===== src/rtl/program_loader.sv =====
`default_nettype none
// ============================================================================
// Module      : program_loader
// Description : Boot-time loader. It takes a byte stream (count, big-endian
//               16-bit words, XOR checksum), writes the words into instruction
//               memory from address 0, and raises cpu_run once the checksum
//               matches.
// Revision    : 1.0 - initial release
// ============================================================================
module program_loader #(
  parameter int ADDR_W = 8,
  parameter int WORD_W = 16
) (
  input  logic              clk,
  input  logic              rst_n,
  input  logic              in_valid,
  input  logic [7:0]        in_data,
  output logic              in_ready,
  output logic              wr_en,
  output logic [ADDR_W-1:0] wr_addr,
  output logic [WORD_W-1:0] wr_data,
  output logic              cpu_run,
  output logic              err,
  output logic [ADDR_W:0]   words_loaded
);

  // State encoding
  localparam logic [2:0] c_idle = 3'd0;
  localparam logic [2:0] c_hi   = 3'd1;
  localparam logic [2:0] c_lo   = 3'd2;
  localparam logic [2:0] c_chk  = 3'd3;
  localparam logic [2:0] c_done = 3'd4;
  localparam logic [2:0] c_err  = 3'd5;

  // A count byte of zero stands for a full memory image of 2^ADDR_W words
  localparam logic [ADDR_W:0] c_full = {1'b1, {ADDR_W{1'b0}}};
  localparam logic [ADDR_W:0] c_one  = {{ADDR_W{1'b0}}, 1'b1};

  logic [2:0]        r_state;
  logic [2:0]        w_next_state;
  logic              w_ready;
  logic              w_xfer;
  logic [ADDR_W:0]   w_count_ext;

  logic [7:0]        r_acc;
  logic [7:0]        r_hi;
  logic [ADDR_W:0]   r_remaining;
  logic [ADDR_W:0]   r_count;
  logic              r_wr_en;
  logic [ADDR_W-1:0] r_wr_addr;
  logic [WORD_W-1:0] r_wr_data;
  logic              r_cpu_run;
  logic              r_err;

  assign w_xfer      = in_valid && w_ready;
  assign w_count_ext = (in_data == 8'd0) ? c_full : (ADDR_W+1)'(in_data);

  // State register
  always_ff @(posedge clk or negedge rst_n) begin
    if (!rst_n) begin
      r_state <= c_idle;
    end else begin
      r_state <= w_next_state;
    end
  end

  // Next-state decode; every transition is gated by a byte transfer
  always_comb begin
    w_next_state = r_state;
    case (r_state)
      c_idle: if (w_xfer) w_next_state = c_hi;
      c_hi:   if (w_xfer) w_next_state = c_lo;
      c_lo:   if (w_xfer) w_next_state = (r_remaining == c_one) ? c_chk : c_hi;
      c_chk:  if (w_xfer) w_next_state = (in_data == r_acc) ? c_done : c_err;
      c_done: w_next_state = c_done;
      c_err:  w_next_state = c_err;
      default: w_next_state = c_idle;
    endcase
  end

  // Output decode: bytes are accepted in every non-terminal state
  always_comb begin
    w_ready = 1'b0;
    case (r_state)
      c_idle, c_hi, c_lo, c_chk: w_ready = 1'b1;
      default:                   w_ready = 1'b0;
    endcase
  end

  // Datapath: checksum, word assembly, counters, memory write port and status
  always_ff @(posedge clk or negedge rst_n) begin
    if (!rst_n) begin
      r_acc       <= 8'd0;
      r_hi        <= 8'd0;
      r_remaining <= '0;
      r_count     <= '0;
      r_wr_en     <= 1'b0;
      r_wr_addr   <= '0;
      r_wr_data   <= '0;
      r_cpu_run   <= 1'b0;
      r_err       <= 1'b0;
    end else begin
      // Write strobe is a single-cycle pulse
      r_wr_en <= 1'b0;
      if (w_xfer) begin
        case (r_state)
          c_idle: begin
            r_remaining <= w_count_ext;
            r_count     <= '0;
            r_acc       <= in_data;
          end
          c_hi: begin
            r_hi  <= in_data;
            r_acc <= r_acc ^ in_data;
          end
          c_lo: begin
            r_acc       <= r_acc ^ in_data;
            r_wr_en     <= 1'b1;
            r_wr_addr   <= r_count[ADDR_W-1:0];
            r_wr_data   <= WORD_W'({r_hi, in_data});
            // Counter is one bit wider than the address, so 256 words do not wrap
            r_count     <= r_count + c_one;
            r_remaining <= r_remaining - c_one;
          end
          c_chk: begin
            if (in_data == r_acc) begin
              r_cpu_run <= 1'b1;
            end else begin
              r_err <= 1'b1;
            end
          end
          default: begin
          end
        endcase
      end
    end
  end

  assign in_ready     = w_ready;
  assign wr_en        = r_wr_en;
  assign wr_addr      = r_wr_addr;
  assign wr_data      = r_wr_data;
  assign cpu_run      = r_cpu_run;
  assign err          = r_err;
  assign words_loaded = r_count;

`ifndef SYNTHESIS
  // Run and error are mutually exclusive outcomes of the checksum test
  a_run_err_excl : assert property (@(posedge clk) disable iff (!rst_n)
    !(r_cpu_run && r_err));
  // Two bytes per word means writes can never be on adjacent cycles
  a_wr_single : assert property (@(posedge clk) disable iff (!rst_n)
    r_wr_en |=> !r_wr_en);
  // The word counter tops out at a full memory image
  a_count_max : assert property (@(posedge clk) disable iff (!rst_n)
    r_count <= c_full);
`endif

endmodule
`default_nettype wire

===== config.mk =====
export PLATFORM = ihp-sg13g2
export DESIGN_NAME = program_loader
export DESIGN_NICKNAME = d
export VERILOG_FILES = /design/src/rtl/program_loader.sv
export SDC_FILE = /design/constraint.sdc
export NUM_CORES = 1
export LEC_CHECK = 0
export ABC_AREA = 1
export BUFFER_PORTS_ARGS = -buffer_cell sg13g2_buf_1
export CORE_UTILIZATION = 40
export DETAILED_ROUTE_END_ITERATION = 8
export PLACE_DENSITY = 0.62
export SYNTH_ARGS = -nofsm -noshare
export SYNTH_HDL_FRONTEND = slang
export SYNTH_SLANG_ARGS = --single-unit

===== constraint.sdc =====
create_clock -name clk -period 1.3 [get_ports clk]
set_input_delay 0.195 -clock clk [delete_from_list [all_inputs] [get_ports clk]]
set_output_delay 0.195 -clock clk [all_outputs]
set_load 0.02 [all_outputs]

# ---- Yosys cells after proc, flatten, opt, wreduce, memory -nomap -nowiden
# Cells that the tools add are included.
dict set report totals {
  register_bits 64
  in_bits 11
  wordCells 53
}
dict set report op_classes {
  add_sub_neg 2
  n_eq_ne 11
  mux 14
  bitwise_logic 2
  n_reduce_logical 14
}
# op n
set op_table {}
lappend op_table {{case mux 9 bit (2 select lines)} 2}
lappend op_table {{case mux 3 bit (6 select lines)} 1}
lappend op_table {{case mux 8 bit (2 select lines)} 1}
lappend op_table {{two-way mux 3 bit} 4}
lappend op_table {{adder 9 x 1 -> 9 bit, second input constant} 1}
lappend op_table {{equality test 9 x 1 -> 1 bit, second input constant} 1}
lappend op_table {{two-way mux 9 bit} 1}
lappend op_table {{subtractor 9 x 1 -> 9 bit, second input constant} 1}
lappend op_table {{equality test 8 bit} 1}
lappend op_table {{zero test 8 bit} 1}
lappend op_table {{inequality test 2 bit, second input constant} 4}
lappend op_table {{AND reduction 2 bit} 4}
lappend op_table {{bitwise XOR 8 bit} 1}
lappend op_table {{equality test 3 x 2 -> 1 bit, second input constant} 2}
lappend op_table {{equality test 3 bit, second input constant} 2}
lappend op_table {{AND reduction 3 bit} 2}
lappend op_table {{two-way mux 1 bit} 4}
lappend op_table {{AND reduction 4 bit} 1}
lappend op_table {{nonzero test 2 bit} 2}
lappend op_table {{OR reduction 4 bit} 1}
lappend op_table {{equality test 3 x 1 -> 1 bit, second input constant} 1}
lappend op_table {{zero test 3 bit} 1}
lappend op_table {{two-way mux 2 bit} 1}
lappend op_table {{OR reduction 2 bit} 1}
lappend op_table {{other kinds (2)} 2}

# ---- Longest topological paths before layout
dict set report logic_depth {
  ltp_word 6
  mapped_depth 8
  ltp_nobuf 8
}

# ---- Worst setup path after synthesis
# No wires, ideal clock.
dict set report synth_path {
  path_kind {register -> register}
  start {register r_count[1], in the netlist words_loaded[1]}
  end {register r_count[8], in the netlist words_loaded[8]}
  setup_time_ps 117
  t_arrival_ps 826
  required_ps 1183
  setup_slack_ps 357
  stages_incl_launch_ff 9
  period_less_slack_ps 943
  cell_sequence {dfrbpq_1 nand2_1 nor3_1 nand3_1 nor2b_1 nand3_1 nand2_1 nand3_1 nand2_1}
}
dict set report synth_between {
  elab_chain_len 2
}
# element line_no
set synth_rtl {}
lappend synth_rtl {{start, declared} 48} ;# logic [ADDR_W:0] r_count;
lappend synth_rtl {{start signal, assigned} 122} ;# r_count <= r_count + c_one;
lappend synth_rtl {{adder 9 x 1 -> 9 bit} 122}
lappend synth_rtl {{case mux 9 bit (2 select lines)} 106} ;# case (r_state)
# Every way passes these cells.
# A chain may end at the register's enable or synchronous reset.

# ---- Final worst setup path
dict set report layout_path {
  start {register r_state[2]}
  end {register r_wr_data[8], in the netlist wr_data[8]}
}
dict set report layout_between {
  elab_chain_len 5
  word_cells_on_any_way 8
}
# element line_no
set layout_rtl {}
lappend layout_rtl {{start, declared} 39} ;# logic [2:0] r_state;
lappend layout_rtl {{start signal, assigned} 61} ;# r_state <= c_idle;
lappend layout_rtl {{start signal, assigned} 63} ;# r_state <= w_next_state;
lappend layout_rtl {{equality test 3 x 1 -> 1 bit, or another cell as far along} 84} ;# case (r_state)
lappend layout_rtl {{OR reduction 4 bit} 84}
lappend layout_rtl {{two-way mux 1 bit} 84}
lappend layout_rtl {{logical AND 1 bit} 55} ;# assign w_xfer = in_valid && w_ready;
lappend layout_rtl {{AND reduction 2 bit (no line) *} -}
lappend layout_rtl {{end signal, assigned} 120} ;# r_wr_data <= WORD_W'({r_hi, in_data});
lappend layout_rtl {{end, declared} 51} ;# logic [WORD_W-1:0] r_wr_data;
# Mark *: on every way between the ends. The rest lies on a longest branch, timed or not.

==> metrics.txt <==
# TYPE chip_impl_metric gauge
chip_impl_info{name="r2r-end",value="wr_data[8]"} 1
chip_impl_metric{name="max_freq",unit="MHz"} 896
chip_impl_metric{name="pin_count_of_the_biggest_net_entering_global_routing",unit=""} 17
chip_impl_info{name="violations_in_the_final_reports",value="max-fanout violations"} 1
chip_impl_metric{name="core.rowCount",unit=""} 30
chip_impl_metric{name="finalInstanceArea",unit="sq um"} 6240
chip_impl_info{name="hold_path.class",value="in -> reg"} 1
chip_impl_metric{name="pin_count",unit=""} 48
chip_impl_metric{name="die_h",unit="um"} 150
chip_impl_metric{name="clock_sinks",unit=""} 64
chip_impl_metric{name="drv_fanout",unit=""} 1
chip_impl_metric{name="htree_levels",unit=""} 4
chip_impl_metric{name="drtIter0Drc",unit=""} 79
chip_impl_metric{name="route.detailed.drc",unit=""} 0
chip_impl_metric{name="critical_path_rt",unit="ns"} 1.52
chip_impl_info{name="clock_tree.root_cell",value="buf_4"} 1
chip_impl_metric{name="via_cell_ratio",unit=""} 5.90
chip_impl_metric{name="vdd.ir_drop.worst",unit="V"} 0.0203
chip_impl_metric{name="tapCellCount",unit=""} 0
chip_impl_metric{name="clock_transition_time_at_the_flip_flop_clock_pins_of_the_worst_setup_and_hold_paths",unit="ns"} 0.03
chip_impl_metric{name="synth.yosys.seq_area_share",unit=""} 0.591
chip_impl_metric{name="routed_wl",unit="um"} 9890
chip_impl_metric{name="metal2_length",unit="um"} 5220
chip_impl_metric{name="cts_made_buffers",unit=""} 17
chip_impl_metric{name="final_nets",unit=""} 402
chip_impl_metric{name="port_buffer_count",unit=""} 47
chip_impl_metric{name="reg2reg_setup_slack",unit="ns"} 0.18
chip_impl_metric{name="antenna_cells_inserted",unit=""} 0
chip_impl_metric{name="hold_buffers",unit=""} 0
chip_impl_info{name="worst-setup-path-type",value="reg -> reg"} 1
chip_impl_metric{name="area_of_the_multi_input_gates",unit="sq um"} 1910
chip_impl_metric{name="detail_route.first_pass.iterations",unit=""} 4
chip_impl_metric{name="clk_path_buf_depth",unit=""} 2
chip_impl_metric{name="syn-instance-count",unit=""} 308
chip_impl_metric{name="setup_viol",unit=""} 0
chip_impl_metric{name="worst-slew-pin-transition",unit="ns"} 0.251
chip_impl_metric{name="total_length_of_routed_metal3_wires",unit="um"} 4530
chip_impl_metric{name="slew_margin_rel",unit=""} 0.900
chip_impl_metric{name="final.period_utilization",unit=""} 0.859
chip_impl_info{name="yosys_most_used_dff",value="dfrbpq_1"} 1
chip_impl_metric{name="core_region_area",unit="sq um"} 13000
chip_impl_metric{name="postCtsResizedCells",unit=""} 0
chip_impl_metric{name="die_width",unit="um"} 150
chip_impl_metric{name="synth-warning-count",unit=""} 1
chip_impl_metric{name="rr_worst_depth",unit=""} 5
chip_impl_metric{name="report.final.slew_viol_count",unit=""} 0
chip_impl_metric{name="vias_in_the_first_global_route",unit=""} 2446
chip_impl_metric{name="start_util",unit=""} 0.408
chip_impl_metric{name="period_needed",unit="ns"} 1.12
chip_impl_metric{name="hold-path-cell-count",unit=""} 3
chip_impl_metric{name="final.setup.tns",unit="ns"} 0
chip_impl_info{name="endpoint_kind",value="register"} 1
chip_impl_metric{name="timing.max_cap.violations",unit=""} 0
chip_impl_info{name="holdCritStartpoint",value="in_valid"} 1
chip_impl_metric{name="static-leakage-power",unit="nW"} 452
chip_impl_metric{name="arrival_time_of_the_worst_setup_path",unit="ns"} 1.33
chip_impl_metric{name="postSynthRegisterBits",unit=""} 64
chip_impl_metric{name="synth_top_area_share",unit=""} 0.591
chip_impl_metric{name="sequential_cell_area",unit="sq um"} 3140
chip_impl_metric{name="worstPathMaxFanout",unit=""} 8
chip_impl_metric{name="post-cts-setup-buffers",unit=""} 0
chip_impl_info{name="dr.max_layer_used",value="Metal4"} 1
chip_impl_metric{name="vias",unit=""} 2294
chip_impl_metric{name="grt_first_pass_wirelength",unit="um"} 15900
chip_impl_metric{name="hold_violations",unit=""} 0
chip_impl_metric{name="detail_route_metal4_wl",unit="um"} 144
chip_impl_metric{name="hpwl",unit="um"} 7690
chip_impl_info{name="rsz_0062_raised_after_global_routing",value="no"} 1
chip_impl_info{name="worstSetupStartpointType",value="register"} 1
chip_impl_metric{name="antenna_found_initial",unit=""} 0
chip_impl_metric{name="area_delta_synth_final",unit="%"} 17.6
chip_impl_metric{name="global_route.usage.total",unit=""} 0.0657
chip_impl_info{name="min_to",value="err"} 1
chip_impl_metric{name="post_synthesis_cell_area",unit="sq um"} 5310
chip_impl_metric{name="detail-route-antenna-nets",unit=""} 0
chip_impl_metric{name="share_of_layout_cells_above_drive_strength_1",unit=""} 0.0951
chip_impl_metric{name="postSynthAreaPerCell",unit="sq um"} 17.2
chip_impl_metric{name="utilization_after_layout",unit=""} 0.480
chip_impl_metric{name="powerDensity",unit="nW/um^2"} 1160
chip_impl_metric{name="grt.overflow.total",unit=""} 0
chip_impl_metric{name="mappedNetlistNets",unit=""} 319
chip_impl_metric{name="fill_cells",unit=""} 790
chip_impl_metric{name="route.detailed.wl_per_inst",unit="um"} 25.4
chip_impl_info{name="clock_tree_from_tritoncts",value="built"} 1
chip_impl_info{name="top_post_synthesis_cells_by_area",value="dfrbpq_1, nand2_1, nor2_1, xnor2_1, inv_1"} 1
chip_impl_info{name="reg2reg_from",value="r_state[2]"} 1
chip_impl_info{name="run_status",value="finished, violations left"} 1
chip_impl_metric{name="clkLatencyLatePin",unit="ns"} 0.33
chip_impl_metric{name="synth.distinct_cells",unit=""} 23
chip_impl_info{name="yosys.area.top_type",value="dfrbpq_1"} 1
chip_impl_metric{name="fin_skew",unit="ns"} 0.00289
chip_impl_metric{name="post_dp_cell_area",unit="sq um"} 5850
chip_impl_metric{name="globalplace.congestion",unit=""} 0.499
chip_impl_metric{name="fp.dieArea",unit="sq um"} 22500
[cells by family (layout without fill, tap and decap cells)]
logic type | after synthesis | after routing | synth area share
mux | 10 | 10 | 0.0342
compound gates | 44 | 44 | 0.0779
simple gates | 129 | 129 | 0.199
flops | 64 | 64 | 0.591
buf+inv | 43 | 124 | 0.0486
xor+xnor | 18 | 18 | 0.0492
[per-layer routing]
| metal | GRT usage | up-vias |
|---|---|---|
| Metal1 | - | 1223 |
| Metal3 | 0.107 | 34 |
| Metal2 | 0.161 | 1037 |
| Metal5 | 0 | - |
| Metal4 | 0.00102 | 0 |
[cells in the mapped netlist (all sizes together) (5+ instances only)]
cell type and n:
a22oi 5, mux2 10, buf 8, nor3 13
inv 35, nand3 14, nand2 49, xnor2 14
nor2 44, o21ai 20, dfrbpq 64, a21oi 18
[through the flow]
| stage | total power, mW | setup slack [ns] | hold WS [ns] | instances |
|---|---|---|---|---|
| after floorplan | 5.19 | 0.357 | 0.268 | 308 |
| after global placement | 5.79 | 0.220 | 0.270 | 372 |
| after detailed placement | 5.83 | 0.185 | 0.274 | 372 |
| after CTS | 7.31 | 0.178 | 0.0661 | 389 |
| after global routing | 7.66 | 0.0747 | 0.0624 | 389 |
| final | 7.25 | 0.183 | 0.0777 | 389 |
[flip-flops by register name (all words and copies together) (netlist names)]
| register | flops |
|---|---|
| wr_addr | 8 |
| r_acc | 8 |
| cpu_run | 1 |
| words_loaded | 9 |
| wr_data | 16 |
| wr_en | 1 |
| r_hi | 8 |
| err | 1 |
| r_state | 3 |
| r_remaining | 9 |
[area by class of cell]
class | count | share of cell area
Timing Repair Buffer | 72 | 0.0974
Clock buffer | 17 | 0.0628
Sequential cell | 64 | 0.502
Multi-Input combinational cell | 201 | 0.306
Inverter | 35 | 0.0308
[power breakdown]
| group | switching, mW | internal (mW) | total [mW] |
|---|---|---|---|
| Sequential | 0.302 | 3.75 | 4.05 |
| Clock | 0.539 | 0.926 | 1.46 |
| Combinational | 1.04 | 0.689 | 1.73 |
| Total | 1.88 | 5.37 | 7.25 |
[worst max-delay path by stage]
stage | to | cells past startpoint | from | slack (ns)
2_1_floorplan | words_loaded[8] | 8 | words_loaded[1] | 0.36
3_3_place_gp | wr_data[8] | 5 | in_valid | 0.22
3_5_place_dp | wr_data[8] | 5 | r_state[2] | 0.18
4_1_cts | wr_data[11] | 5 | r_state[2] | 0.18
5_1_grt | words_loaded[7] | 7 | r_state[2] | 0.07
6_report | wr_data[8] | 5 | r_state[2] | 0.18
[cells in the final DEF (no fill, tap or decap)]
| cell | synthesis | final |
|---|---|---|
| dfrbpq_1 | 64 | 64 |
| buf_1 | 4 | 63 |
| nand2_1 | 44 | 44 |
| nor2_1 | 42 | 42 |
| inv_1 | 34 | 34 |
| o21ai_1 | 20 | 20 |
| buf_8 | 0 | 20 |
| a21oi_1 | 18 | 18 |
| xnor2_1 | 14 | 14 |
| nand3_1 | 14 | 14 |
| nor3_1 | 10 | 10 |
| mux2_1 | 10 | 10 |
| nand2_2 | 5 | 5 |
| a22oi_1 | 5 | 5 |
| xor2_1 | 4 | 4 |
| nor3_2 | 3 | 3 |
| nand2b_1 | 3 | 3 |
| nand4_1 | 3 | 3 |
| buf_4 | 0 | 3 |
| buf_2 | 4 | 3 |
| nor2_2 | 2 | 2 |
| nor2b_1 | 2 | 2 |
| inv_2 | 1 | 1 |
| a221oi_1 | 1 | 1 |
| nor4_1 | 1 | 1 |
[worst max-delay path: stages (launching register included)]
cell and delay, ns:
dfrbpq_1 0.21, nor2_2 0.09, nand2_2 0.15, nor2_2 0.13
buf_1 0.22, mux2_1 0.20
No activity file was read; power rests on OpenSTA's default activity.
